This design was run with modified .lib files in place of the original ASAP7 PDK's. Gate delays, capacitances and power were changed (see the excerpt below), so these are not the results of the original ASAP7. The PDK's .lef, .gds and wire RC files are unchanged.

[src/rtl/mem_port_arbiter_if.sv]
// mem_port_arbiter_if
// Bundles the signals around the RAM port arbiter: the instruction-fetch
// request port (i_*), the load/store request port (d_*), the RAM strobe
// port (mem_*) and the busy flag.
//   slave  : arbiter view (takes requests and read data, drives results and strobes)
//   master : environment view (CPU requesters plus RAM)
interface mem_port_arbiter_if;
  logic        i_req;
  logic [31:0] i_addr;
  logic [31:0] i_rdata;
  logic        i_done;
  logic        i_err;

  logic        d_req;
  logic        d_we;
  logic [31:0] d_addr;
  logic [31:0] d_wdata;
  logic [31:0] d_rdata;
  logic        d_done;
  logic        d_err;

  logic [31:0] mem_addr;
  logic [31:0] mem_wdata;
  logic        mem_read;
  logic        mem_write;
  logic [31:0] mem_rdata;

  logic        busy;

  modport slave (
    input  i_req, i_addr, d_req, d_we, d_addr, d_wdata, mem_rdata,
    output i_rdata, i_done, i_err, d_rdata, d_done, d_err,
           mem_addr, mem_wdata, mem_read, mem_write, busy
  );

  modport master (
    output i_req, i_addr, d_req, d_we, d_addr, d_wdata, mem_rdata,
    input  i_rdata, i_done, i_err, d_rdata, d_done, d_err,
           mem_addr, mem_wdata, mem_read, mem_write, busy
  );
endinterface

[src/rtl/mem_port_arbiter.sv]
// mem_port_arbiter
// Shares one unclocked byte-addressed RAM port between the instruction-fetch
// port and the load/store port. Each granted request spends exactly one
// cycle in ACCESS, where a single-cycle read or write strobe is issued
// (suppressed for misaligned or out-of-range addresses). The requester's
// done pulse, error flag and registered read data follow one cycle later.
// Data wins arbitration unless it has been granted STARVE_LIMIT times in a
// row while a fetch was waiting.
// Ports:
//   clk      system clock
//   reset_n  asynchronous active-low reset
//   bus      mem_port_arbiter_if.slave: i_* fetch port, d_* load/store
//            port, mem_* RAM port, busy (high while in ACCESS)
module mem_port_arbiter #(
  parameter int unsigned MEM_BYTES    = 101,
  parameter int unsigned STARVE_LIMIT = 4
) (
  input  logic                  clk,
  input  logic                  reset_n,
  mem_port_arbiter_if.slave     bus
);

  localparam logic [3:0]  LIMIT    = 4'(STARVE_LIMIT);
  localparam logic [31:0] MAX_ADDR = 32'(MEM_BYTES - 4);

  typedef enum logic {IDLE, ACCESS} state_t;

  state_t      state_q,   state_d;
  logic [3:0]  starve_q,  starve_d;
  logic        sel_i_q,   sel_i_d;     // latched winner: 1 = fetch port
  logic [31:0] addr_q,    addr_d;
  logic [31:0] wdata_q,   wdata_d;
  logic        we_q,      we_d;
  logic        err_q,     err_d;
  logic        i_done_q,  i_done_d;
  logic        d_done_q,  d_done_d;
  logic        i_err_q,   i_err_d;
  logic        d_err_q,   d_err_d;
  logic [31:0] i_rdata_q, i_rdata_d;
  logic [31:0] d_rdata_q, d_rdata_d;

  // A port whose done is showing this cycle is still holding the request
  // it just completed, so it must not be granted again.
  logic        i_elig, d_elig, pick_i, grant;
  logic [31:0] addr_sel;

  assign i_elig   = bus.i_req && !i_done_q;
  assign d_elig   = bus.d_req && !d_done_q;
  assign pick_i   = i_elig && (!d_elig || (starve_q == LIMIT));
  assign grant    = (state_q == IDLE) && (i_elig || d_elig);
  assign addr_sel = pick_i ? bus.i_addr : bus.d_addr;

  // State register (also holds every datapath and output register)
  always_ff @(posedge clk or negedge reset_n) begin
    if (!reset_n) begin
      state_q   <= IDLE;
      starve_q  <= '0;
      sel_i_q   <= 1'b0;
      addr_q    <= '0;
      wdata_q   <= '0;
      we_q      <= 1'b0;
      err_q     <= 1'b0;
      i_done_q  <= 1'b0;
      d_done_q  <= 1'b0;
      i_err_q   <= 1'b0;
      d_err_q   <= 1'b0;
      i_rdata_q <= '0;
      d_rdata_q <= '0;
    end else begin
      state_q   <= state_d;
      starve_q  <= starve_d;
      sel_i_q   <= sel_i_d;
      addr_q    <= addr_d;
      wdata_q   <= wdata_d;
      we_q      <= we_d;
      err_q     <= err_d;
      i_done_q  <= i_done_d;
      d_done_q  <= d_done_d;
      i_err_q   <= i_err_d;
      d_err_q   <= d_err_d;
      i_rdata_q <= i_rdata_d;
      d_rdata_q <= d_rdata_d;
    end
  end

  // Next-state logic
  always_comb begin
    state_d = state_q;
    case (state_q)
      IDLE:    if (i_elig || d_elig) state_d = ACCESS;
      ACCESS:  state_d = IDLE;
      default: state_d = IDLE;
    endcase
  end

  // Request latch, starvation counter and completion registers
  always_comb begin
    sel_i_d   = sel_i_q;
    addr_d    = addr_q;
    wdata_d   = wdata_q;
    we_d      = we_q;
    err_d     = err_q;
    starve_d  = starve_q;
    i_done_d  = 1'b0;
    d_done_d  = 1'b0;
    i_err_d   = 1'b0;
    d_err_d   = 1'b0;
    i_rdata_d = i_rdata_q;
    d_rdata_d = d_rdata_q;

    if (grant) begin
      sel_i_d = pick_i;
      addr_d  = addr_sel;
      we_d    = pick_i ? 1'b0  : bus.d_we;
      wdata_d = pick_i ? 32'h0 : bus.d_wdata;
      err_d   = (addr_sel[1:0] != 2'b00) || (addr_sel > MAX_ADDR);
      if (pick_i) begin
        starve_d = '0;
      end else if (bus.i_req) begin
        // Count data grants that overtook a raised fetch request.
        starve_d = (starve_q == LIMIT) ? starve_q : starve_q + 4'd1;
      end else begin
        starve_d = '0;
      end
    end

    if (state_q == ACCESS) begin
      i_done_d = sel_i_q;
      d_done_d = !sel_i_q;
      i_err_d  = sel_i_q  && err_q;
      d_err_d  = !sel_i_q && err_q;
      if (!err_q && !we_q) begin
        if (sel_i_q) i_rdata_d = bus.mem_rdata;
        else         d_rdata_d = bus.mem_rdata;
      end
    end
  end

  // Output logic: RAM strobes exist only during an error-free ACCESS.
  always_comb begin
    bus.mem_addr  = '0;
    bus.mem_wdata = '0;
    bus.mem_read  = 1'b0;
    bus.mem_write = 1'b0;
    bus.busy      = (state_q == ACCESS);
    if ((state_q == ACCESS) && !err_q) begin
      bus.mem_addr  = addr_q;
      bus.mem_wdata = wdata_q;
      bus.mem_read  = !we_q;
      bus.mem_write = we_q;
    end
  end

  assign bus.i_rdata = i_rdata_q;
  assign bus.i_done  = i_done_q;
  assign bus.i_err   = i_err_q;
  assign bus.d_rdata = d_rdata_q;
  assign bus.d_done  = d_done_q;
  assign bus.d_err   = d_err_q;

endmodule

[src/flat_wrapper.sv]
// flat-port wrapper written by rule: the top's interface ports become plain ports
module mem_port_arbiter_flat 
#(
  parameter int unsigned MEM_BYTES    = 101,
  parameter int unsigned STARVE_LIMIT = 4
)
  (clk, reset_n, bus_i_req, bus_i_addr, bus_d_req, bus_d_we, bus_d_addr, bus_d_wdata, bus_mem_rdata, bus_i_rdata, bus_i_done, bus_i_err, bus_d_rdata, bus_d_done, bus_d_err, bus_mem_addr, bus_mem_wdata, bus_mem_read, bus_mem_write, bus_busy);
  mem_port_arbiter_if bus_i ();
  input  logic clk;
  input  logic reset_n;
  input wire logic [$bits(bus_i.i_req)-1:0] bus_i_req;
  input wire logic [$bits(bus_i.i_addr)-1:0] bus_i_addr;
  input wire logic [$bits(bus_i.d_req)-1:0] bus_d_req;
  input wire logic [$bits(bus_i.d_we)-1:0] bus_d_we;
  input wire logic [$bits(bus_i.d_addr)-1:0] bus_d_addr;
  input wire logic [$bits(bus_i.d_wdata)-1:0] bus_d_wdata;
  input wire logic [$bits(bus_i.mem_rdata)-1:0] bus_mem_rdata;
  output wire logic [$bits(bus_i.i_rdata)-1:0] bus_i_rdata;
  output wire logic [$bits(bus_i.i_done)-1:0] bus_i_done;
  output wire logic [$bits(bus_i.i_err)-1:0] bus_i_err;
  output wire logic [$bits(bus_i.d_rdata)-1:0] bus_d_rdata;
  output wire logic [$bits(bus_i.d_done)-1:0] bus_d_done;
  output wire logic [$bits(bus_i.d_err)-1:0] bus_d_err;
  output wire logic [$bits(bus_i.mem_addr)-1:0] bus_mem_addr;
  output wire logic [$bits(bus_i.mem_wdata)-1:0] bus_mem_wdata;
  output wire logic [$bits(bus_i.mem_read)-1:0] bus_mem_read;
  output wire logic [$bits(bus_i.mem_write)-1:0] bus_mem_write;
  output wire logic [$bits(bus_i.busy)-1:0] bus_busy;
  assign bus_i.i_req = bus_i_req;
  assign bus_i.i_addr = bus_i_addr;
  assign bus_i.d_req = bus_d_req;
  assign bus_i.d_we = bus_d_we;
  assign bus_i.d_addr = bus_d_addr;
  assign bus_i.d_wdata = bus_d_wdata;
  assign bus_i.mem_rdata = bus_mem_rdata;
  assign bus_i_rdata = bus_i.i_rdata;
  assign bus_i_done = bus_i.i_done;
  assign bus_i_err = bus_i.i_err;
  assign bus_d_rdata = bus_i.d_rdata;
  assign bus_d_done = bus_i.d_done;
  assign bus_d_err = bus_i.d_err;
  assign bus_mem_addr = bus_i.mem_addr;
  assign bus_mem_wdata = bus_i.mem_wdata;
  assign bus_mem_read = bus_i.mem_read;
  assign bus_mem_write = bus_i.mem_write;
  assign bus_busy = bus_i.busy;
  mem_port_arbiter #(.MEM_BYTES(MEM_BYTES), .STARVE_LIMIT(STARVE_LIMIT)) u_core (.clk(clk), .reset_n(reset_n), .bus(bus_i));
endmodule
[config.mk]
export PLATFORM = asap7
export DESIGN_NAME = mem_port_arbiter_flat
export DESIGN_NICKNAME = d
export VERILOG_FILES = /design/src/rtl/mem_port_arbiter_if.sv /design/src/rtl/mem_port_arbiter.sv /design/src/flat_wrapper.sv
export SDC_FILE = /design/constraint.sdc
export NUM_CORES = 1
export LEC_CHECK = 0
export ABC_AREA = 1
export BC_NLDM_LIB_FILES = /design/modified/asap7sc7p5t_AO_RVT_FF_nldm_211120.lib /design/modified/asap7sc7p5t_INVBUF_RVT_FF_nldm_220122.lib /design/modified/asap7sc7p5t_OA_RVT_FF_nldm_211120.lib /design/modified/asap7sc7p5t_SIMPLE_RVT_FF_nldm_211120.lib /design/modified/asap7sc7p5t_SEQ_RVT_FF_nldm_220123.lib
export BUFFER_PORTS_ARGS = -buffer_cell BUFx4_ASAP7_75t_R
export CELL_PAD_IN_SITES_DETAIL_PLACEMENT = 2
export CELL_PAD_IN_SITES_GLOBAL_PLACEMENT = 2
export CORE_UTILIZATION = 30
export CORNER = BC
export DETAILED_ROUTE_END_ITERATION = 8
export GPL_TIMING_DRIVEN = 0
export PLACE_DENSITY = 0.73
export SLEW_MARGIN = 5
export SYNTH_ARGS = -nofsm -noshare
export SYNTH_HDL_FRONTEND = slang
export SYNTH_SLANG_ARGS = --single-unit
export TNS_END_PERCENT = 50
[constraint.sdc]
# times in ps, capacitances in fF
create_clock -name clk -period 260 [get_ports clk]
set_input_delay 52 -clock clk [delete_from_list [all_inputs] [get_ports clk]]
set_output_delay 52 -clock clk [all_outputs]
set_load 2 [all_outputs]
[asap7_excerpts/config.mk]
# Excerpt of asap7/config.mk
# The design's config.mk overrides what is set with ?=.
export DONT_USE_CELLS          = *x1p*_ASAP7* *xp*_ASAP7*
export DONT_USE_CELLS          += SDF* ICG*
export MIN_ROUTING_LAYER       ?= M2
export MIN_CLK_ROUTING_LAYER   ?= M4
export MAX_ROUTING_LAYER       ?= M7
[asap7_excerpts/tech.lef]
# Excerpt of asap7/lef/asap7_tech_1x_201209.lef
LAYER M2
  TYPE ROUTING ;
  DIRECTION HORIZONTAL ;
  WIDTH 0.018 ;
  PITCH 0.045 0.036 ;
END M2
LAYER M3
  TYPE ROUTING ;
  DIRECTION VERTICAL ;
  PITCH 0.036 ;
  WIDTH 0.018 ;
END M3
LAYER M4
  TYPE ROUTING ;
  DIRECTION HORIZONTAL ;
  PITCH 0.048 ;
  WIDTH 0.024 ;
END M4
LAYER M5
  TYPE ROUTING ;
  DIRECTION VERTICAL ;
  PITCH 0.048 ;
  WIDTH 0.024 ;
END M5
LAYER M6
  TYPE ROUTING ;
  DIRECTION HORIZONTAL ;
  PITCH 0.064 ;
  WIDTH 0.032 ;
END M6
LAYER M7
  TYPE ROUTING ;
  DIRECTION VERTICAL ;
  PITCH 0.064 ;
  WIDTH 0.032 ;
  TYPE ROUTING ;
  DIRECTION VERTICAL ;
END M7
# Excerpt of asap7/lef/asap7sc7p5t_28_R_1x_220121a.lef
SITE asap7sc7p5t
  CLASS CORE ;
  SIZE 0.054 BY 0.270 ;
END asap7sc7p5t
[asap7_excerpts/setRC.tcl]
# Excerpt of asap7/setRC.tcl
# Resistance in kohm and capacitance in fF, per um of wire. Final timing uses extracted values instead.
set_layer_rc -layer M2 -resistance 4.62311E-02 -capacitance 1.84542E-01
set_layer_rc -layer M3 -resistance 3.63251E-02 -capacitance 1.53955E-01
set_layer_rc -layer M4 -resistance 2.03083E-02 -capacitance 1.89434E-01
set_layer_rc -layer M5 -resistance 1.93005E-02 -capacitance 1.71593E-01
set_layer_rc -layer M6 -resistance 1.18619E-02 -capacitance 1.76146E-01
set_layer_rc -layer M7 -resistance 1.25311E-02 -capacitance 1.47030E-01
set_wire_rc -signal -resistance 3.23151E-02 -capacitance 1.73323E-01
set_wire_rc -clock -resistance 5.13971E-02 -capacitance 1.44549E-01
[asap7_excerpts/modified/cells.lib]
/* modified .lib (not the original values) */
/* An excerpt, not the whole library; the values are the modified ones that the flow read. It holds,
   for a selection of cell families, the type with the most total area after synthesis of run 1.
   Some cells of the worst setup path after layout of run 1 are included. Delay tables are given for
   some arcs of that path, cut to the rows and columns near its slews and loads. Further tables are
   examples, with their first few index points only. Units and nominal conditions, the same in each
   file, are given once. Other cells, attributes and tables are omitted. */
/* /design/modified/asap7sc7p5t_AO_RVT_FF_nldm_211120.lib (modified) */
library (asap7sc7p5t_AO_RVT_FF_nldm_211120) {
  delay_model : table_lookup;
  capacitive_load_unit (1,ff);
  leakage_power_unit : "1pW";
  time_unit : "1ps";
  voltage_unit : "1V";
  nom_voltage : 0.77;
  lu_table_template (delay_template_7x7_x1) {
    variable_1 : input_net_transition;
    variable_2 : total_output_net_capacitance;
  }
  cell (AO21x1_ASAP7_75t_R) {
    area : 0.08748;
    leakage_power () {
      value : 68.0725;
    }
    pin (Y) {
      direction : output;
      function : "(A1 * A2) + (B)";
      timing () {
        related_pin : "A1";
        timing_sense : positive_unate;
        timing_type : combinational;
        cell_rise (delay_template_7x7_x1) {
          index_1 ("5, 10");
          index_2 ("0.72, 1.44, 2.88");
          values ( \
            "18.2121, 21.5719, 27.5897", \
            "19.5089, 22.8741, 28.884" \
          );
        }
      }
    }
    pin (A1) {
      direction : input;
      capacitance : 0.508407;
      rise_capacitance : 0.508407;
      fall_capacitance : 0.50151;
    }
    pin (A2) {
      direction : input;
      capacitance : 0.520022;
      rise_capacitance : 0.520022;
      fall_capacitance : 0.519881;
    }
    pin (B) {
      direction : input;
      capacitance : 0.52026;
      rise_capacitance : 0.513991;
      fall_capacitance : 0.52026;
    }
  }
}
/* /design/modified/asap7sc7p5t_INVBUF_RVT_FF_nldm_220122.lib (modified) */
library (asap7sc7p5t_INVBUF_RVT_FF_nldm_211120) {
  lu_table_template (delay_template_7x7_x1) {
    variable_1 : input_net_transition;
    variable_2 : total_output_net_capacitance;
  }
  cell (BUFx2_ASAP7_75t_R) {
    area : 0.0729;
    leakage_power () {
      value : 73.9318;
    }
    pin (Y) {
      direction : output;
      function : "A";
    }
    pin (A) {
      direction : input;
      capacitance : 0.444322;
      rise_capacitance : 0.444322;
      fall_capacitance : 0.444064;
    }
  }
  cell (BUFx6f_ASAP7_75t_R) {
    area : 0.1458;
    pin (Y) {
      direction : output;
      function : "A";
      timing () {
        related_pin : "A";
        timing_sense : positive_unate;
        timing_type : combinational;
        cell_rise (delay_template_7x7_x1) {
          index_1 ("5, 10, 20");
          index_2 ("5.76, 11.52, 23.04");
          values ( \
            "11.848, 14.5505, 19.5141", \
            "13.2897, 15.9687, 20.9303", \
            "15.6401, 18.3307, 23.3224" \
          );
        }
      }
    }
    pin (A) {
      direction : input;
      capacitance : 1.02653;
      rise_capacitance : 1.02653;
      fall_capacitance : 1.02381;
    }
  }
  cell (INVx1_ASAP7_75t_R) {
    area : 0.04374;
    leakage_power () {
      value : 19.8959;
    }
    pin (Y) {
      direction : output;
      function : "!A";
      timing () {
        related_pin : "A";
        timing_sense : negative_unate;
        timing_type : combinational;
        cell_fall (delay_template_7x7_x1) {
          index_1 ("10, 20, 40");
          index_2 ("1.44, 2.88");
          values ( \
            "7.69861, 11.0286", \
            "9.85539, 13.9281", \
            "12.6262, 18.1335" \
          );
        }
      }
    }
    pin (A) {
      direction : input;
      capacitance : 0.594833;
      rise_capacitance : 0.5948;
      fall_capacitance : 0.594833;
    }
  }
}
/* /design/modified/asap7sc7p5t_OA_RVT_FF_nldm_211120.lib (modified) */
library (asap7sc7p5t_OA_RVT_FF_nldm_211120) {
  lu_table_template (delay_template_7x7_x1) {
    variable_1 : input_net_transition;
    variable_2 : total_output_net_capacitance;
  }
  cell (OA21x2_ASAP7_75t_R) {
    area : 0.10206;
    leakage_power () {
      value : 103.002;
    }
    pin (Y) {
      direction : output;
      function : "(A1 * B) + (A2 * B)";
    }
    pin (A1) {
      direction : input;
      capacitance : 0.445217;
      rise_capacitance : 0.439286;
      fall_capacitance : 0.445217;
    }
    pin (A2) {
      direction : input;
      capacitance : 0.466913;
      rise_capacitance : 0.466913;
      fall_capacitance : 0.466863;
    }
    pin (B) {
      direction : input;
      capacitance : 0.458151;
      rise_capacitance : 0.458151;
      fall_capacitance : 0.453061;
    }
  }
  cell (OAI21x1_ASAP7_75t_R) {
    area : 0.11664;
    pin (Y) {
      direction : output;
      function : "(!A1 * !A2) + (!B)";
      timing () {
        related_pin : "A2";
        timing_sense : negative_unate;
        timing_type : combinational;
        cell_fall (delay_template_7x7_x1) {
          index_1 ("10, 20, 40");
          index_2 ("0.72, 1.44, 2.88");
          values ( \
            "9.50385, 11.6409, 15.5907", \
            "11.2935, 13.7082, 18.0442", \
            "13.7273, 16.7102, 21.8412" \
          );
        }
      }
    }
    pin (A1) {
      direction : input;
      capacitance : 0.892231;
      rise_capacitance : 0.892231;
      fall_capacitance : 0.881942;
    }
    pin (A2) {
      direction : input;
      capacitance : 0.776822;
      rise_capacitance : 0.775879;
      fall_capacitance : 0.776822;
    }
    pin (B) {
      direction : input;
      capacitance : 0.992801;
      rise_capacitance : 0.992354;
      fall_capacitance : 0.992801;
    }
  }
}
/* /design/modified/asap7sc7p5t_SIMPLE_RVT_FF_nldm_211120.lib (modified) */
library (asap7sc7p5t_SIMPLE_RVT_FF_nldm_250407) {
  lu_table_template (delay_template_7x7) {
    variable_1 : input_net_transition;
    variable_2 : total_output_net_capacitance;
  }
  power_lut_template (power_template_7x7) {
    variable_1 : input_transition_time;
    variable_2 : total_output_net_capacitance;
  }
  cell (AND3x1_ASAP7_75t_R) {
    area : 0.08748;
    cell_leakage_power : 67.0616;
    leakage_power () {
      value : 67.0616;
    }
    pin (Y) {
      direction : output;
      function : "(A * B * C)";
      timing () {
        related_pin : "A";
        timing_sense : positive_unate;
        timing_type : combinational;
        cell_rise (delay_template_7x7) {
          index_1 ("5, 10");
          index_2 ("0.72, 1.44, 2.88");
          values ( \
            "14.431, 16.7764, 20.7813", \
            "15.5814, 17.9138, 21.9125" \
          );
        }
      }
    }
    pin (A) {
      direction : input;
      capacitance : 0.659855;
      rise_capacitance : 0.658946;
      fall_capacitance : 0.659855;
    }
    pin (B) {
      direction : input;
      capacitance : 0.618571;
      rise_capacitance : 0.618571;
      fall_capacitance : 0.607289;
    }
    pin (C) {
      direction : input;
      capacitance : 0.651871;
      rise_capacitance : 0.651871;
      fall_capacitance : 0.639813;
    }
  }
  cell (NAND2x1_ASAP7_75t_R) {
    area : 0.08748;
    cell_leakage_power : 46.7346;
    leakage_power () {
      value : 46.7346;
    }
    pin (Y) {
      direction : output;
      function : "(!A) + (!B)";
      internal_power () {
        related_pin : "B";
        rise_power (power_template_7x7) {
          index_1 ("5, 10");
          index_2 ("0.72, 1.44");
          values ( \
            "0.349639, 0.382269", \
            "0.318892, 0.347201" \
          );
        }
      }
    }
    pin (A) {
      direction : input;
      capacitance : 0.992662;
      rise_capacitance : 0.992662;
      fall_capacitance : 0.961685;
    }
    pin (B) {
      direction : input;
      capacitance : 0.994106;
      rise_capacitance : 0.992625;
      fall_capacitance : 0.994106;
    }
  }
  cell (NAND3x1_ASAP7_75t_R) {
    area : 0.16038;
    pin (Y) {
      direction : output;
      function : "(!A) + (!B) + (!C)";
      timing () {
        related_pin : "A";
        timing_sense : negative_unate;
        timing_type : combinational;
        cell_rise (delay_template_7x7) {
          index_1 ("10, 20");
          index_2 ("0.72, 1.44, 2.88");
          values ( \
            "8.46712, 10.5093, 14.4697", \
            "10.8561, 13.4509, 17.663" \
          );
        }
      }
    }
    pin (A) {
      direction : input;
      capacitance : 1.30703;
      rise_capacitance : 1.30297;
      fall_capacitance : 1.30703;
    }
    pin (B) {
      direction : input;
      capacitance : 1.2714;
      rise_capacitance : 1.2714;
      fall_capacitance : 1.23011;
    }
    pin (C) {
      direction : input;
      capacitance : 1.22674;
      rise_capacitance : 1.22674;
      fall_capacitance : 1.18101;
    }
  }
  cell (NOR2x1_ASAP7_75t_R) {
    area : 0.08748;
    cell_leakage_power : 27.5237;
    leakage_power () {
      value : 27.5237;
    }
    pin (Y) {
      direction : output;
      function : "(!A * !B)";
      timing () {
        related_pin : "B";
        timing_sense : negative_unate;
        timing_type : combinational;
        cell_fall (delay_template_7x7) {
          index_1 ("10, 20, 40");
          index_2 ("1.44, 2.88");
          values ( \
            "11.159, 15.4724", \
            "14.0546, 19.2007", \
            "17.8558, 24.6091" \
          );
        }
      }
      internal_power () {
        related_pin : "B";
        rise_power (power_template_7x7) {
          index_1 ("5, 10, 20");
          index_2 ("0.72, 1.44");
          values ( \
            "0.507016, 0.518733", \
            "0.493989, 0.503706", \
            "0.491687, 0.496617" \
          );
        }
      }
    }
    pin (A) {
      direction : input;
      capacitance : 0.795291;
      rise_capacitance : 0.768508;
      fall_capacitance : 0.795291;
    }
    pin (B) {
      direction : input;
      capacitance : 0.806059;
      rise_capacitance : 0.806059;
      fall_capacitance : 0.804628;
    }
  }
  cell (NOR2x2_ASAP7_75t_R) {
    area : 0.1458;
    pin (Y) {
      direction : output;
      function : "(!A * !B)";
      timing () {
        related_pin : "B";
        timing_sense : negative_unate;
        timing_type : combinational;
        cell_rise (delay_template_7x7) {
          index_1 ("20, 40");
          index_2 ("1.44, 2.88");
          values ( \
            "11.3867, 14.8069", \
            "14.32, 18.7536" \
          );
        }
      }
    }
    pin (A) {
      direction : input;
      capacitance : 1.53907;
      rise_capacitance : 1.48831;
      fall_capacitance : 1.53907;
    }
    pin (B) {
      direction : input;
      capacitance : 1.6254;
      rise_capacitance : 1.6254;
      fall_capacitance : 1.62232;
    }
  }
  cell (OR4x1_ASAP7_75t_R) {
    area : 0.10206;
    cell_leakage_power : 53.2663;
    leakage_power () {
      value : 53.2663;
    }
    pin (Y) {
      direction : output;
      function : "(A) + (B) + (C) + (D)";
      timing () {
        related_pin : "A";
        timing_sense : positive_unate;
        timing_type : combinational;
        cell_rise (delay_template_7x7) {
          index_1 ("5, 10");
          index_2 ("0.72, 1.44");
          values ( \
            "11.5795, 13.9703", \
            "13.234, 15.6277" \
          );
        }
      }
    }
    pin (A) {
      direction : input;
      capacitance : 0.538683;
      rise_capacitance : 0.538683;
      fall_capacitance : 0.537412;
    }
    pin (B) {
      direction : input;
      capacitance : 0.503189;
      rise_capacitance : 0.493758;
      fall_capacitance : 0.503189;
    }
    pin (C) {
      direction : input;
      capacitance : 0.502114;
      rise_capacitance : 0.491726;
      fall_capacitance : 0.502114;
    }
    pin (D) {
      direction : input;
      capacitance : 0.516963;
      rise_capacitance : 0.505669;
      fall_capacitance : 0.516963;
    }
  }
  cell (TIEHIx1_ASAP7_75t_R) {
    area : 0.04374;
    cell_leakage_power : 0.588095;
    leakage_power () {
      value : 0.588095;
    }
    pin (H) {
      direction : output;
      function : "1";
    }
  }
}
/* /design/modified/asap7sc7p5t_SEQ_RVT_FF_nldm_220123.lib (modified) */
library (asap7sc7p5t_SEQ_RVT_FF_nldm_220123) {
  lu_table_template (delay_template_7x7) {
    variable_1 : input_net_transition;
    variable_2 : total_output_net_capacitance;
  }
  power_lut_template (passive_power_template_7x1) {
    variable_1 : input_transition_time;
  }
  cell (DFFASRHQNx1_ASAP7_75t_R) {
    area : 0.37908;
    leakage_power () {
      value : 224.992;
    }
    pin (QN) {
      direction : output;
      function : "IQN";
      timing () {
        related_pin : "CLK";
        timing_sense : non_unate;
        timing_type : rising_edge;
        cell_rise (delay_template_7x7) {
          index_1 ("10, 20");
          index_2 ("0.72, 1.44, 2.88");
          values ( \
            "39.2282, 42.841, 48.7901", \
            "41.9901, 45.6034, 51.5519" \
          );
        }
      }
    }
    pin (CLK) {
      direction : input;
      capacitance : 0.452837;
      rise_capacitance : 0.452837;
      fall_capacitance : 0.452662;
      internal_power () {
        when : "(!D * !RESETN * !SETN * !QN)";
        rise_power (passive_power_template_7x1) {
          index_1 ("5, 10, 20");
          values ( \
            "0.331155, 0.326363, 0.321722" \
          );
        }
      }
    }
    pin (D) {
      direction : input;
      capacitance : 0.561086;
      rise_capacitance : 0.561086;
      fall_capacitance : 0.55846;
    }
    pin (RESETN) {
      direction : input;
      capacitance : 0.722618;
      rise_capacitance : 0.722618;
      fall_capacitance : 0.720273;
    }
    pin (SETN) {
      direction : input;
      capacitance : 1.04801;
      rise_capacitance : 1.0459;
      fall_capacitance : 1.04801;
    }
    ff (IQN,IQNN) {
      clear : "!SETN";
      clocked_on : "CLK";
      next_state : "!D";
      preset : "!RESETN";
    }
  }
}
The following results are with the modified .lib, not the original.
=== Word-level counts from Yosys, hierarchy flattened ===
Cells that the tools add are included.
Widths: inputs -> output; s select.

* Register bits after elaboration: 140
* Input bits: 133
* Output and inout port bits: 135
* Word-level logic and storage cells: 56

* Add/sub/neg operators: 1
* Magnitude comparators: 1
* Equality and inequality tests: 2
* Mux-type cells: 16
* Bitwise operators: 2
* Reduce and logical (&&, ||, !) cells: 21

{| class="wikitable"
|+ Operators by type and width
! kind !! count
|-
| $mux 32 || 4
|-
| $gt 32x7->1 const B || 1
|-
| $mux 4 || 3
|-
| $logic_and 1x1->1 || 8
|-
| $mux 1 || 8
|-
| $logic_not 1->1 || 6
|-
| $reduce_and 3->1 || 2
|-
| $add 4x1->4 const B || 1
|-
| $eq 4x3->1 const B || 1
|-
| $logic_or 1x1->1 || 3
|-
| $ne 3x2->1 const B || 1
|-
| $not 1->1 || 2
|-
| $pmux 1 s2 || 1
|-
| $reduce_and 2->1 || 1
|-
| $reduce_bool 2->1 || 1
|}

=== Longest topological paths before layout ===
Gate-level depths: netlist of run 1.

* Depth after elaboration: 8
* Depth in mapped cells: 14

=== Worst setup path before layout of run 1 ===
OpenSTA, ideal clock, no wires.

* Path type: reg2reg
* Start point: register u_core.starve_q[2]
* End point: register u_core.err_q
* Library setup time: 15.4 ps
* Arrival: 210.6 ps
* Path slack: 34.1 ps
* Cell stages (with the launch flop): 15
* Path buffers: 3
* Clock period less this slack: 225.9 ps
* Cell sequence: DFFASRHQNx1 -> INVx1 -> NAND2x1 -> OAI21x1 -> BUFx6f -> NAND2x2 -> BUFx6f -> BUFx12f -> NAND2x1 -> OAI21x1 -> NAND2x1 -> NOR2x1 -> NAND3x1 -> NOR2x1 -> NOR2x2

* Word-level cells in the longest chain between the ends: 6
* Elaborated cells between the ends (all ways): 7
* Those cells by class: order compare: 1; eq/ne: 1; mux: 1; reduce/logical: 4

{| class="wikitable"
|+ Ends and longest elaborated chain
! element !! line !! source
|-
| start: declaration || mem_port_arbiter.sv:29 || <nowiki>logic [3:0] starve_q, starve_d;</nowiki>
|-
| start signal: assignment || mem_port_arbiter.sv:71 || <nowiki>starve_q <= starve_d;</nowiki>
|-
| $eq 4x3->1 * || mem_port_arbiter.sv:49 || <nowiki>assign pick_i = i_elig && (!d_elig || (starve_q == LIMIT));</nowiki>
|-
| $logic_or 1x1->1 * || mem_port_arbiter.sv:49 ||
|-
| $logic_and 1x1->1 * || mem_port_arbiter.sv:49 ||
|-
| $mux 32 * || mem_port_arbiter.sv:51 || <nowiki>assign addr_sel = pick_i ? bus.i_addr : bus.d_addr;</nowiki>
|-
| $gt 32x7->1 / $reduce_bool 2->1 (equally long branches) || mem_port_arbiter.sv:116 || <nowiki>err_d = (addr_sel[1:0] != 2'b00) || (addr_sel > MAX_ADDR);</nowiki>
|-
| $logic_or 1x1->1 * || mem_port_arbiter.sv:116 ||
|-
| end signal: assignment || mem_port_arbiter.sv:76 || <nowiki>err_q <= err_d;</nowiki>
|-
| end: declaration || mem_port_arbiter.sv:34 || <nowiki>logic err_q, err_d;</nowiki>
|}

Every way passes the cells marked *; elsewhere a longest branch is shown, timed or not.
A chain may end at the register's enable or synchronous reset.

=== Worst setup path in the final report of run 1 ===
Ends and elaborated chain as after synthesis.

=== Use of the excerpt's cells after synthesis of run 1 ===
{| class="wikitable"
|+ Cells by type
! cell !! count !! total area (um^2)
|-
| DFFASRHQNx1 || 140 || 53.071
|-
| NOR2x1 || 101 || 8.835
|-
| NAND2x1 || 82 || 7.173
|-
| INVx1 || 163 || 7.130
|-
| AO21x1 || 79 || 6.911
|-
| AND3x1 || 68 || 5.949
|-
| NAND3x1 || 19 || 3.047
|-
| BUFx2 || 41 || 2.989
|-
| OA21x2 || 18 || 1.837
|-
| OAI21x1 || 15 || 1.750
|-
| BUFx6f || 3 || 0.437
|-
| NOR2x2 || 1 || 0.146
|-
| OR4x1 || 1 || 0.102
|-
| TIEHIx1 || 1 || 0.044
|-
| types not in the excerpt (9) || 56 || 6.955
|-
| total || 788 || 106.376
|}

=== Cell delays on the worst setup path of the routed design of run 1 ===
Loads are pin plus wire capacitance. Wire resistance can move a delay away from a plain table lookup.

* Path type: reg2reg
* Clock arrival at the launching flip-flop: 51.7 ps

{| class="wikitable"
|+ Arc by arc
! cell !! pins !! edge in and out !! wire delay to the input (ps) !! slew at the input (ps) !! fanout !! load (fF) !! arc delay (ps)
|-
| DFFASRHQNx1 || CLK->QN || rise->rise || 0.0 || 10.6 || 2 || 1.62 || 43.7
|-
| INVx1 || A->Y || rise->fall || 0.2 || 20.0 || 2 || 2.16 || 11.8
|-
| NAND2x1 || B->Y || fall->rise || 0.2 || 15.3 || 2 || 1.84 || 12.2
|-
| OAI21x1 || A2->Y || rise->fall || 0.2 || 19.9 || 1 || 1.13 || 12.6
|-
| BUFx6f || A->Y || fall->fall || 0.1 || 15.3 || 8 || 12.22 || 16.3
|-
| NAND2x2 || B->Y || fall->rise || 1.4 || 14.9 || 4 || 3.67 || 12.0
|-
| BUFx6f || A->Y || rise->rise || 0.6 || 19.0 || 10 || 13.49 || 17.8
|-
| BUFx4f || A->Y || rise->rise || 1.4 || 17.4 || 10 || 9.87 || 17.8
|-
| OAI21x1 || A2->Y || rise->fall || 3.7 || 21.3 || 2 || 2.45 || 16.8
|-
| NAND2x1 || A->Y || fall->rise || 0.4 || 23.0 || 1 || 0.83 || 12.9
|-
| NOR2x1 || A->Y || rise->fall || 0.1 || 13.3 || 1 || 1.41 || 13.6
|-
| NAND3x1 || A->Y || fall->rise || 0.1 || 15.3 || 1 || 1.33 || 11.7
|-
| NOR2x1 || B->Y || rise->fall || 0.2 || 18.4 || 1 || 2.28 || 16.3
|-
| NOR2x2 || B->Y || fall->rise || 0.3 || 20.9 || 1 || 0.62 || 9.5
|}

* Arrival: 285.9 ps
* Required time: 295.8 ps
* Path slack: 10.0 ps

The following results are with the modified .lib, not the original.
==> summary.md, run 1 <==
| Metric | Value |
|---|---|
| Final setup vio count | 0 |
| GRT overflow | 0 |
| Clock Power Share | 25.1% |
| Chip Width | 20.8 um |
| Die area | 434 um^2 |
| Cell Area, Synth | 106 um^2 |
| R2R Setup Slk | 10 ps |
| Flop pwr share | 34.3% |
| M3 routed WL | 1480 um |
| Syn Inst Count | 788 |
| Max H-tree Level | 4 |
| Max-slew violation total from the final report | 0 |
| Switching power | 1090 uW |
| Syn Area/Cell | 0.135 um^2 |
| Leak | 0.0680 uW |
| R2r endpoint | u_core.err_q$_DFFE_PN0P_ |
| Simple-gate share of the synthesized area | 24.4% |
| Final std cells w/o fill | 1368 |
| Fin. Hold Viols | 0 |
| Drt drc | 0 |
| Antenna Nets Post-Route | 0 |
| Final core utilization | 42.7% |
| P_int | 2060 uW |
| Combinational power share | 40.6% |
| Fill cells | 2283 |
| Max transition margin | 55.6% |
| Gr usage total | 8.85% |
| WP data arrival | 286 ps |
| CTS Buffer Depth | 2 |
| Sequential fraction of the synthesis area | 49.9% |
| Largest area contributor in the netlist | DFFASRHQNx1 |
| Total power per unit cell area | 21100 nW/um^2 |
| Vias per cell | 6.01 |
| Synth cell types | 23 |
| Top cell type's share of synthesized area | 49.9% |
| Placed cells | 1332 |
| Total CTS buffers | 17 |
| Top post-synthesis cells by count | INVx1, DFFASRHQNx1, NOR2x1, NAND2x1, AO21x1 |
| Crit path max fanout | 10 |
| Hold/Removal Path Class | in -> async |
| #FFs+latches synth | 140 |
| Initial core utilization | 30.4% |
| Status | finished, final reports clean |
| FP Rows | 69 |
| Synth top area cells | DFFASRHQNx1, NOR2x1, NAND2x1 |
| Largest family of logic cells by synthesized area | simple AND/OR/NAND/NOR gates |
| Vias in the first global route | 8242 |
| Final worst-path cycle share | 96.2% |
| Synth Flop Type | DFFASRHQNx1 |
| M2 Wirelength | 1190 um |
| Largest net degree at the start of global routing | 141 |
| CTS tree | built |
| Clock tree sinks | 140 |
| Final setup margin | 9.95 ps |
| RSZ-0062 raised after global routing | true |
| Worst-path clk slew | 11 ps |
| First-pass GRT wire length | 4730 um |
| XOR/XNOR share of the synthesized area | 0% |
| DIE HEIGHT | 20.8 um |
| Least-Margin Pin Slew | 142 ps |
| HPWL Detailed | 2460 um |
| Worst Path Required | 296 ps |
| Clk Latency, worst-skew pair | 52 ps |
| Post-DP Area | 144 um^2 |
| IO buf count | 267 |
| Max VDD drop | 5.30 mV |
| Yosys warnings | 1 |
| Drt pass-1 iters | 3 |
| Worst r2r src | u_core.starve_q[2]$_DFFE_PN0P_ |
| Area grow syn2layout | 40.5% |
| M4 WL | 317 um |
| DRT iter0 DRCs | 144 |
| Worst Reg-to-Reg Cells | 13 |
| Most common cell in the netlist | INVx1 |
| Core area | 350 um^2 |
| Max-cap violations | 0 |
| Routed vias | 8219 |
| Crit path kind | reg -> reg |
| Clock skew | 3.58 ps |
| Sw Share | 34.6% |
| WL final | 3150 um |
| Pre-CTS WS | -1.81 ps |
| I/O Pins | 268 |
| Crit. End Element | flip-flop |
| Min Tclk post-route | 250 ps |
| Adder-Cell Fraction of Synth Area | 0% |
| N_diodes | 0 |
| GP Congestion | 0.554 |
| Startpoint class of the critical path | flip-flop |
| Compound-Gate Fraction of Synth Area | 15.0% |
| Share of cells above drive strength 1 | 30.8% |
| Fin Setup TNS | 0 ps |
| Synth async-reset ratio | 100% |
| Routed length per instance | 2.30 um |
| Max Freq | 4.00 GHz |
| Final instance area | 149 um^2 |
| CTS Root Cell | BUFx4 |
| Final net count | 1351 |
## cell type report
cell class | instances | area (um^2) | share of cell area [%]
Multi-Input combinational cell | 433 | 41.9 | 28.0
Sequential cell | 140 | 53.1 | 35.5
Tap cell | 138 | 4.02 | 2.69
Timing Repair Buffer | 272 | 28.1 | 18.8
Buffer | 51 | 4.30 | 2.88
Clock inverter | 14 | 1.39 | 0.927
Clock buffer | 17 | 3.37 | 2.25
Inverter | 163 | 7.13 | 4.77
Tie cell | 140 | 6.12 | 4.10
## timing repair
action / in CTS / in global routing
setup buffers: 1 / 1
setup endpoints to repair: 20 / 16
pin swaps: 0 / 1
hold buffers: 0 / 1
gates resized for setup: 0 / 3
hold endpoints to repair: 0 / 4
## worst max-delay path, cell delays in order, from the launching register on
cell         delay [ps]
DFFASRHQNx1          44
INVx1                12
NAND2x1              12
OAI21x1              13
BUFx6f               16
NAND2x2              12
BUFx6f               18
BUFx4f               18
OAI21x1              17
NAND2x1              13
NOR2x1               14
NAND3x1              12
NOR2x1               16
NOR2x2               10
## logic make-up after synthesis
kind of cell	after synthesis
other	1
AOI/OAI and AO/OA	154
DFF	140
buffers and inverters	214
and+or+nand+nor	279
## how the worst max path moves through the flow
stage,slack [ps],end,cells after the start,startpoint
floorplan,34,u_core.err_q$_DFFE_PN0P_,14,u_core.starve_q[2]$_DFFE_PN0P_
global placement,-0.9,u_core.err_q$_DFFE_PN0P_,13,bus_d_req
detailed placement,-2,u_core.err_q$_DFFE_PN0P_,13,bus_d_req
CTS,5,bus_mem_addr[17],5,u_core.bus.busy$_DFF_PN0_
global route,-3,u_core.err_q$_DFFE_PN0P_,14,u_core.starve_q[2]$_DFFE_PN0P_
finish,10,u_core.err_q$_DFFE_PN0P_,13,u_core.starve_q[2]$_DFFE_PN0P_
## metal layers
layer  part of all wire (%)  up-vias  GRT usage [%]
M1                        -     3157              -
M2                       38     4476           18.5
M3                       47      426           17.5
M4                       10      156           4.45
M5                      5.1        4           2.95
M6                        0        0              0
M7                        0        -              0
## per-stage QoR
step           hold slack, ps  power [uW]
2_1_floorplan            34.8        2020
3_3_place_gp             43.3        2350
3_5_place_dp             43.7        2370
4_1_cts                  18.7        3170
5_1_grt                 0.610        3280
6_report                 4.60        3150
## sequential cells by signal, summed over array words and instances (netlist names), 4 cells and up
signal,flops
u_core.bus.d_rdata,32
u_core.bus.i_rdata,32
u_core.addr_q,32
u_core.starve_q,4
u_core.wdata_q,32
## cell usage in the layout, fill, tap and decap left out, types with 2 or more instances in the layout
cell type,instances
BUFx4,268
NAND2x1,82
DFFASRHQNx1,140
AOI21x1,8
INVx3,3
TIEHIx1,140
AO22x1,33
NAND2x2,2
INVx5,4
OAI21x1,15
NAND3x1,19
BUFx10,16
BUFx6f,3
BUFx16f,2
BUFx4f,2
INVx2,4
AND2x2,4
OA21x2,18
AND3x1,68
AO21x1,79
NOR2x1,101
INVx1,163
BUFx3,8
BUFx2,40
## power by group through the flow
stage                     combinational, uW  clock, uW  sequential, uW
final                                  1280        792            1080
after global routing                   1360        830            1090
after CTS                              1280        807            1080
after detailed placement               1270          0            1100
after global placement                 1260          0            1090
after floorplan                         943          0            1080
Power figures use the tool's default switching activity.
==> run 2: changes to the inputs <==
--- a/config.mk
+++ b/config.mk
@@ -14,7 +14,9 @@
 export CORNER = BC
 export DETAILED_ROUTE_END_ITERATION = 8
 export GPL_TIMING_DRIVEN = 0
+export MAX_ROUTING_LAYER = M5
 export PLACE_DENSITY = 0.73
+export SKIP_CTS_REPAIR_TIMING = 1
 export SLEW_MARGIN = 5
 export SYNTH_ARGS = -nofsm -noshare
 export SYNTH_HDL_FRONTEND = slang
The following results are with the modified .lib, not the original.
==> run 2 against run 1 <==
Against the previous run:
- critical endpoint unchanged
- power increased by 0.25%
- largest cell class unchanged
- largest power group unchanged
- global-route usage increased by 2.7 points
- worst hold slack improved by 2.5 ps
- via count unchanged
- critical path depth unchanged
==> summary.md, run 2 (synthesis gave the netlist of run 1 again) <==
| Metric | Value |
|---|---|
| Vias per cell | 6.01 (unchanged) |
| DRT iter0 DRCs | 127 (was 144) |
| Largest net degree at the start of global routing | 141 (unchanged) |
| First-pass GRT wire length | 4720 um (was 4730 um) |
| Share of cells above drive strength 1 | 30.8% (unchanged) |
| I/O Pins | 268 (unchanged) |
| Total power draw | 3160 uW (was 3150 uW) |
| Final setup vio count | 0 (unchanged) |
| DIE HEIGHT | 20.8 um (unchanged) |
| Routed length per instance | 2.30 um (about the same) |
| Core area | 350 um^2 (unchanged) |
| Status | finished, final reports clean (unchanged) |
| Crit path max fanout | 10 (unchanged) |
| Least-Margin Pin Slew | 141 ps (was 142 ps) |
| Worst Path Required | 296 ps (about the same) |
| M3 routed WL | 1470 um (was 1480 um) |
| M2 Wirelength | 1190 um (about the same) |
| HPWL Detailed | 2460 um (unchanged) |
| Most frequent cells in the layout | BUFx4, INVx1, DFFASRHQNx1, TIEHIx1, NOR2x1 (unchanged) |
| WL final | 3140 um (was 3150 um) |
| Worst-path clk slew | 11 ps (about the same) |
| Commonest non-fill, non-tap cell in the layout | BUFx4 (unchanged) |
| Clk Latency, worst-skew pair | 52 ps (about the same) |
| Hold/Removal Path Class | in -> async (unchanged) |
| CTS tree | built (unchanged) |
| Chip Width | 20.8 um (unchanged) |
| N_diodes | 0 (unchanged) |
| IO buf count | 267 (unchanged) |
| Final setup margin | 10.3 ps (was 9.95 ps) |
| Startpoint class of the critical path | flip-flop (unchanged) |
| RSZ-0062 raised after global routing | true (unchanged) |
| Leak | 0.0678 uW (was 0.0680 uW) |
| Crit path kind | reg -> reg (unchanged) |
| Final worst-path cycle share | 96.0% (was 96.2%) |
| M4 WL | 310 um (was 317 um) |
| Die area | 434 um^2 (unchanged) |
| Final net count | 1351 (unchanged) |
| Drt drc | 0 (unchanged) |
| Min Tclk post-route | 250 ps (about the same) |
| Fin. Hold Viols | 0 (unchanged) |
| Vias in the first global route | 8240 (was 8242) |
| Antenna Nets Post-Route | 0 (unchanged) |
| Max transition margin | 55.9% (was 55.6%) |
| GP Congestion | 0.599 (was 0.554) |
| Drt pass-1 iters | 4 (was 3) |
| Total power per unit cell area | 21200 nW/um^2 (was 21100 nW/um^2) |
| Max VDD drop | 5.29 mV (was 5.30 mV) |
| Max Freq | 4.00 GHz (about the same) |
| Clock tree sinks | 140 (unchanged) |
| WHS | 7.11 ps (was 4.60 ps) |
| CTS Root Cell | BUFx4 (unchanged) |
| Crit. End Element | flip-flop (unchanged) |
| Max-cap violations | 0 (unchanged) |
| Pre-CTS WS | -1.93 ps (was -1.81 ps) |
| FP Rows | 69 (unchanged) |
| WP data arrival | 286 ps (about the same) |
| Initial core utilization | 30.4% (unchanged) |
| Total CTS buffers | 17 (unchanged) |
| GRT overflow | 0 (unchanged) |
| Fill cells | 2282 (was 2283) |
| CTS Buffer Depth | 2 (unchanged) |
| Gr usage total | 11.5% (was 8.85%) |
| Area grow syn2layout | 40.3% (was 40.5%) |
| Max-slew violation total from the final report | 0 (unchanged) |
| Max H-tree Level | 4 (unchanged) |
| Routed vias | 8219 (unchanged) |
| Clock skew | 3.50 ps (was 3.58 ps) |
[run 2: final timing paths]
check / startpoint / slack (ps) / end / cells after the start
worst max-delay path: u_core.starve_q[2]$_DFFE_PN0P_ / 10 / u_core.err_q$_DFFE_PN0P_ / 13
worst min-delay path: reset_n / 7 / u_core.bus.i_rdata[14]$_DFFE_PN0P_ / 1
worst max register to register: u_core.starve_q[2]$_DFFE_PN0P_ / 10 / u_core.err_q$_DFFE_PN0P_ / 13
worst min register to register: u_core.addr_q[30]$_DFFE_PN0P_ / 44 / u_core.addr_q[30]$_DFFE_PN0P_ / 1
max in group asynchronous: reset_n / 169 / u_core.addr_q[26]$_DFFE_PN0P_ / 2
min in group clk: bus_d_wdata[26] / 22 / u_core.wdata_q[26]$_DFFE_PN0P_ / 2
[run 2: where the power goes]
part           internal [uW]  switching [uW]  total (uW)
Combinational            613             674        1290
Clock                    469             324         793
Sequential               984            93.4        1080
Total                   2070            1090        3160
[run 2: critical path, cell delays in order, from the launching register on]
cell and delay, ps:
DFFASRHQNx1 44, INVx1 14, NAND2x1 10, OAI21x1 14, BUFx6f 17, NAND2x2 10, BUFx3 21, NAND2x1 13
OAI21x1 16, NAND2x1 12, NOR2x1 15, NAND3x1 16, NOR2x1 16, NOR2x2 10
[run 2: area by class of cell]
cell class | count | area [um^2] | area share [%]
flip-flops and latches | 140 | 53.1 | 35.6
multi-input cells | 433 | 41.9 | 28.1
repair buffers | 272 | 27.9 | 18.7
inverters | 163 | 7.13 | 4.78
tie cells | 140 | 6.12 | 4.10
plain buffers | 51 | 4.30 | 2.88
well taps | 138 | 4.02 | 2.70
clock buffers | 17 | 3.37 | 2.26
clock inverters | 14 | 1.39 | 0.928
[run 2: through the flow]
step / setup TNS (ps) / instances / utilization (%) / cell area, um^2
6_report: 0 / 1368 / 42.6 / 149
4_1_cts: -286 / 1363 / 42.4 / 148
2_1_floorplan: 0 / 927 / - / 112
3_3_place_gp: -1.02 / 1332 / 41.1 / 144
3_5_place_dp: -3.06 / 1332 / 41.1 / 144
5_1_grt: -2.89 / 1368 / 42.6 / 149
[run 2: metal layers]
layer  up-vias  GRT usage, %  part of all wire (%)
M1        3157             -                     -
M2        4473          18.5                    38
M3         429          17.5                    47
M4         160          4.40                   9.9
M5           0          3.06                   5.2
M6           0             -                     0
M7           -             -                     0
==> run 3: changes to the inputs <==
--- a/config.mk
+++ b/config.mk
@@ -13,7 +13,6 @@
 export CORE_UTILIZATION = 30
 export CORNER = BC
 export DETAILED_ROUTE_END_ITERATION = 8
-export GPL_TIMING_DRIVEN = 0
 export MAX_ROUTING_LAYER = M5
 export PLACE_DENSITY = 0.73
 export SKIP_CTS_REPAIR_TIMING = 1
==> constraint.sdc (replaced) <==
# times in ps, capacitances in fF
create_clock -name clk -period 300 [get_ports clk]
set_input_delay 60 -clock clk [delete_from_list [all_inputs] [get_ports clk]]
set_output_delay 60 -clock clk [all_outputs]
set_load 2 [all_outputs]
The following results are with the modified .lib, not the original.
==> run 3 against run 2 <==
Against the previous run:
- combinational power fell by 22%
- critical path depth down 10
- routed wire length is 7.2% lower
- worst hold slack better by 1.2 ps
- power fell by 16%
- global-route usage decreased by 0.74 points
- cell count shrank 2.7%
- clock power decreased by 11%
- critical path type is now reg -> out
- critical endpoint is now bus_mem_wdata[26]
- highest routed layer unchanged
==> summary.md, run 3 (synthesis gave the netlist of run 1 again) <==
| Metric | Value |
|---|---|
| Clk Latency, worst-skew pair | 53 ps (was 52 ps) |
| Final net count | 1313 (was 1351) |
| Final std cells w/o fill | 1331 (was 1368) |
| Max transition margin | 30.7% (was 55.9%) |
| DRT iter0 DRCs | 159 (was 127) |
| Fin Setup TNS | 0 ps (unchanged) |
| Drt pass-1 iters | 4 (unchanged) |
| Final core utilization | 41.8% (was 42.6%) |
| Drt drc | 0 (unchanged) |
| Final worst-path cycle share | 96.4% |
| CTS tree | built (unchanged) |
| RSZ-0062 raised after global routing | false (was true) |
| HPWL Detailed | 2250 um (was 2460 um) |
| Fill cells | 2189 (was 2282) |
| Routed length per instance | 2.19 um (was 2.30 um) |
| R2R Setup Slk | 42 ps (was 10 ps) |
| Vias in the first global route | 7957 (was 8240) |
| CTS Root Cell | BUFx4 (unchanged) |
| GP Congestion | 0.586 (was 0.599) |
| Max Freq | 3.46 GHz |
| WL final | 2920 um (was 3140 um) |
| Total power per unit cell area | 18100 nW/um^2 (was 21200 nW/um^2) |
| Area grow syn2layout | 37.6% (was 40.3%) |
| DIE HEIGHT | 20.8 um (unchanged) |
| Worst-path clk slew | 11 ps (about the same) |
| IO buf count | 267 (unchanged) |
| Leak | 0.0658 uW (was 0.0678 uW) |
| Fin. Hold Viols | 0 (unchanged) |
| GRT overflow | 0 (unchanged) |
| Total CTS buffers | 17 (unchanged) |
| Vias per cell | 6.02 (was 6.01) |
| Worst path max stage delay | 42 ps (was 44 ps) |
| Clock tree sinks | 140 (unchanged) |
| Gr usage total | 10.8% (was 11.5%) |
| N_diodes | 0 (unchanged) |
| Min Tclk post-route | 289 ps |
| Slowest-stage cell, CP | DFFASRHQNx1 (unchanged) |
| FP Rows | 69 (unchanged) |
| Initial core utilization | 30.4% (unchanged) |
| Final setup vio count | 0 (unchanged) |
| Least-Margin Pin Slew | 222 ps (was 141 ps) |
| Buf/Inv on CP | 2 (was 3) |
| Crit path max fanout | 65 (was 10) |
| Placed cells | 1299 (was 1332) |
| Delay-heaviest family, CP | buffers and inverters (was simple AND/OR/NAND/NOR gates) |
| Core area | 350 um^2 (unchanged) |
| Largest net degree at the start of global routing | 68 (was 141) |
| Pre-CTS WS | 35.3 ps (was -1.93 ps) |
| Max-cap violations | 0 (unchanged) |
| Crit. End Element | output port (was flip-flop) |
| CTS Buffer Depth | 2 (unchanged) |
| Hold/Removal Path Class | in -> async (unchanged) |
| Status | finished, final reports clean (unchanged) |
| WP data arrival | 229 ps (was 286 ps) |
| I/O Pins | 268 (unchanged) |
| Startpoint class of the critical path | flip-flop (unchanged) |
| Max H-tree Level | 4 (unchanged) |
| Critical path, cell by cell | BUFx3 > AND3x1 > BUFx4 (was INVx1 > NAND2x1 > OAI21x1 > BUFx6f > NAND2x2 > BUFx3 > NAND2x1 > OAI21x1 > NAND2x1 > NOR2x1 > NAND3x1 > NOR2x1 > NOR2x2) |
| Most frequent cells in the layout | BUFx4, INVx1, DFFASRHQNx1, TIEHIx1, NOR2x1 (unchanged) |
| Die area | 434 um^2 (unchanged) |
| Routed vias | 8007 (was 8219) |
| Crit path kind | reg -> out (was reg -> reg) |
| Max VDD drop | 5.50 mV (was 5.29 mV) |
| Final setup margin | 10.8 ps (was 10.3 ps) |
| Share of cells above drive strength 1 | 28.8% (was 30.8%) |
| Clock skew | 4.11 ps (was 3.50 ps) |
| Commonest non-fill, non-tap cell in the layout | BUFx4 (unchanged) |
| Worst Path Required | 240 ps (was 296 ps) |
| First-pass GRT wire length | 4480 um (was 4720 um) |
| Max-slew violation total from the final report | 0 (unchanged) |
| Antenna Nets Post-Route | 0 (unchanged) |
| Chip Width | 20.8 um (unchanged) |
-- run 3: per-stage QoR --
stage / instance area, um^2 / hold WS [ps] / total power, uW
after floorplan: 112 / 41.5 / 1750
after global placement: 141 / 43.7 / 1960
after detailed placement: 141 / 44.7 / 1970
after CTS: 146 / 13.7 / 2680
after global routing: 146 / 5.55 / 2770
final: 146 / 8.30 / 2650
-- run 3: report_power, final --
group	internal (uW)	leakage (uW)	switching, uW	total, uW
logic	458	0.0444	543	1000
clock network	424	0.00337	278	703
registers	853	0.0180	94.4	948
-- run 3: layout make-up --
cell class	instances	area [um^2]	share of cell area [%]
well taps	138	4.02	2.75
tie cells	140	6.12	4.18
clock inverters	13	1.33	0.906
repair buffers	285	29.1	19.9
clock buffers	19	3.59	2.45
inverters	163	7.13	4.87
multi-input cells	433	42.0	28.7
flip-flops and latches	140	53.1	36.3
-- run 3: routing by layer --
layer  track usage, %  wire (um)  share of wire, %
M7                  -          0                 0
M6                  -          0                 0
M5               3.21        172               5.9
M4               3.38        237               8.1
M3               15.5       1310                45
M2               18.7       1200                41
-- run 3: final timing paths --
check	from	to	cells after the start
worst max-delay path	u_core.err_q$_DFFE_PN0P_	bus_mem_wdata[26]	3
min in group clk	bus_d_wdata[27]	u_core.wdata_q[27]$_DFFE_PN0P_	2
worst max register to register	u_core.starve_q[0]$_DFFE_PN0P_	u_core.err_q$_DFFE_PN0P_	11
worst min-delay path	reset_n	u_core.bus.d_rdata[14]$_DFFE_PN0P_	1
max in group asynchronous	reset_n	u_core.bus.d_rdata[25]$_DFFE_PN0P_	2
worst min register to register	u_core.starve_q[2]$_DFFE_PN0P_	u_core.starve_q[2]$_DFFE_PN0P_	1
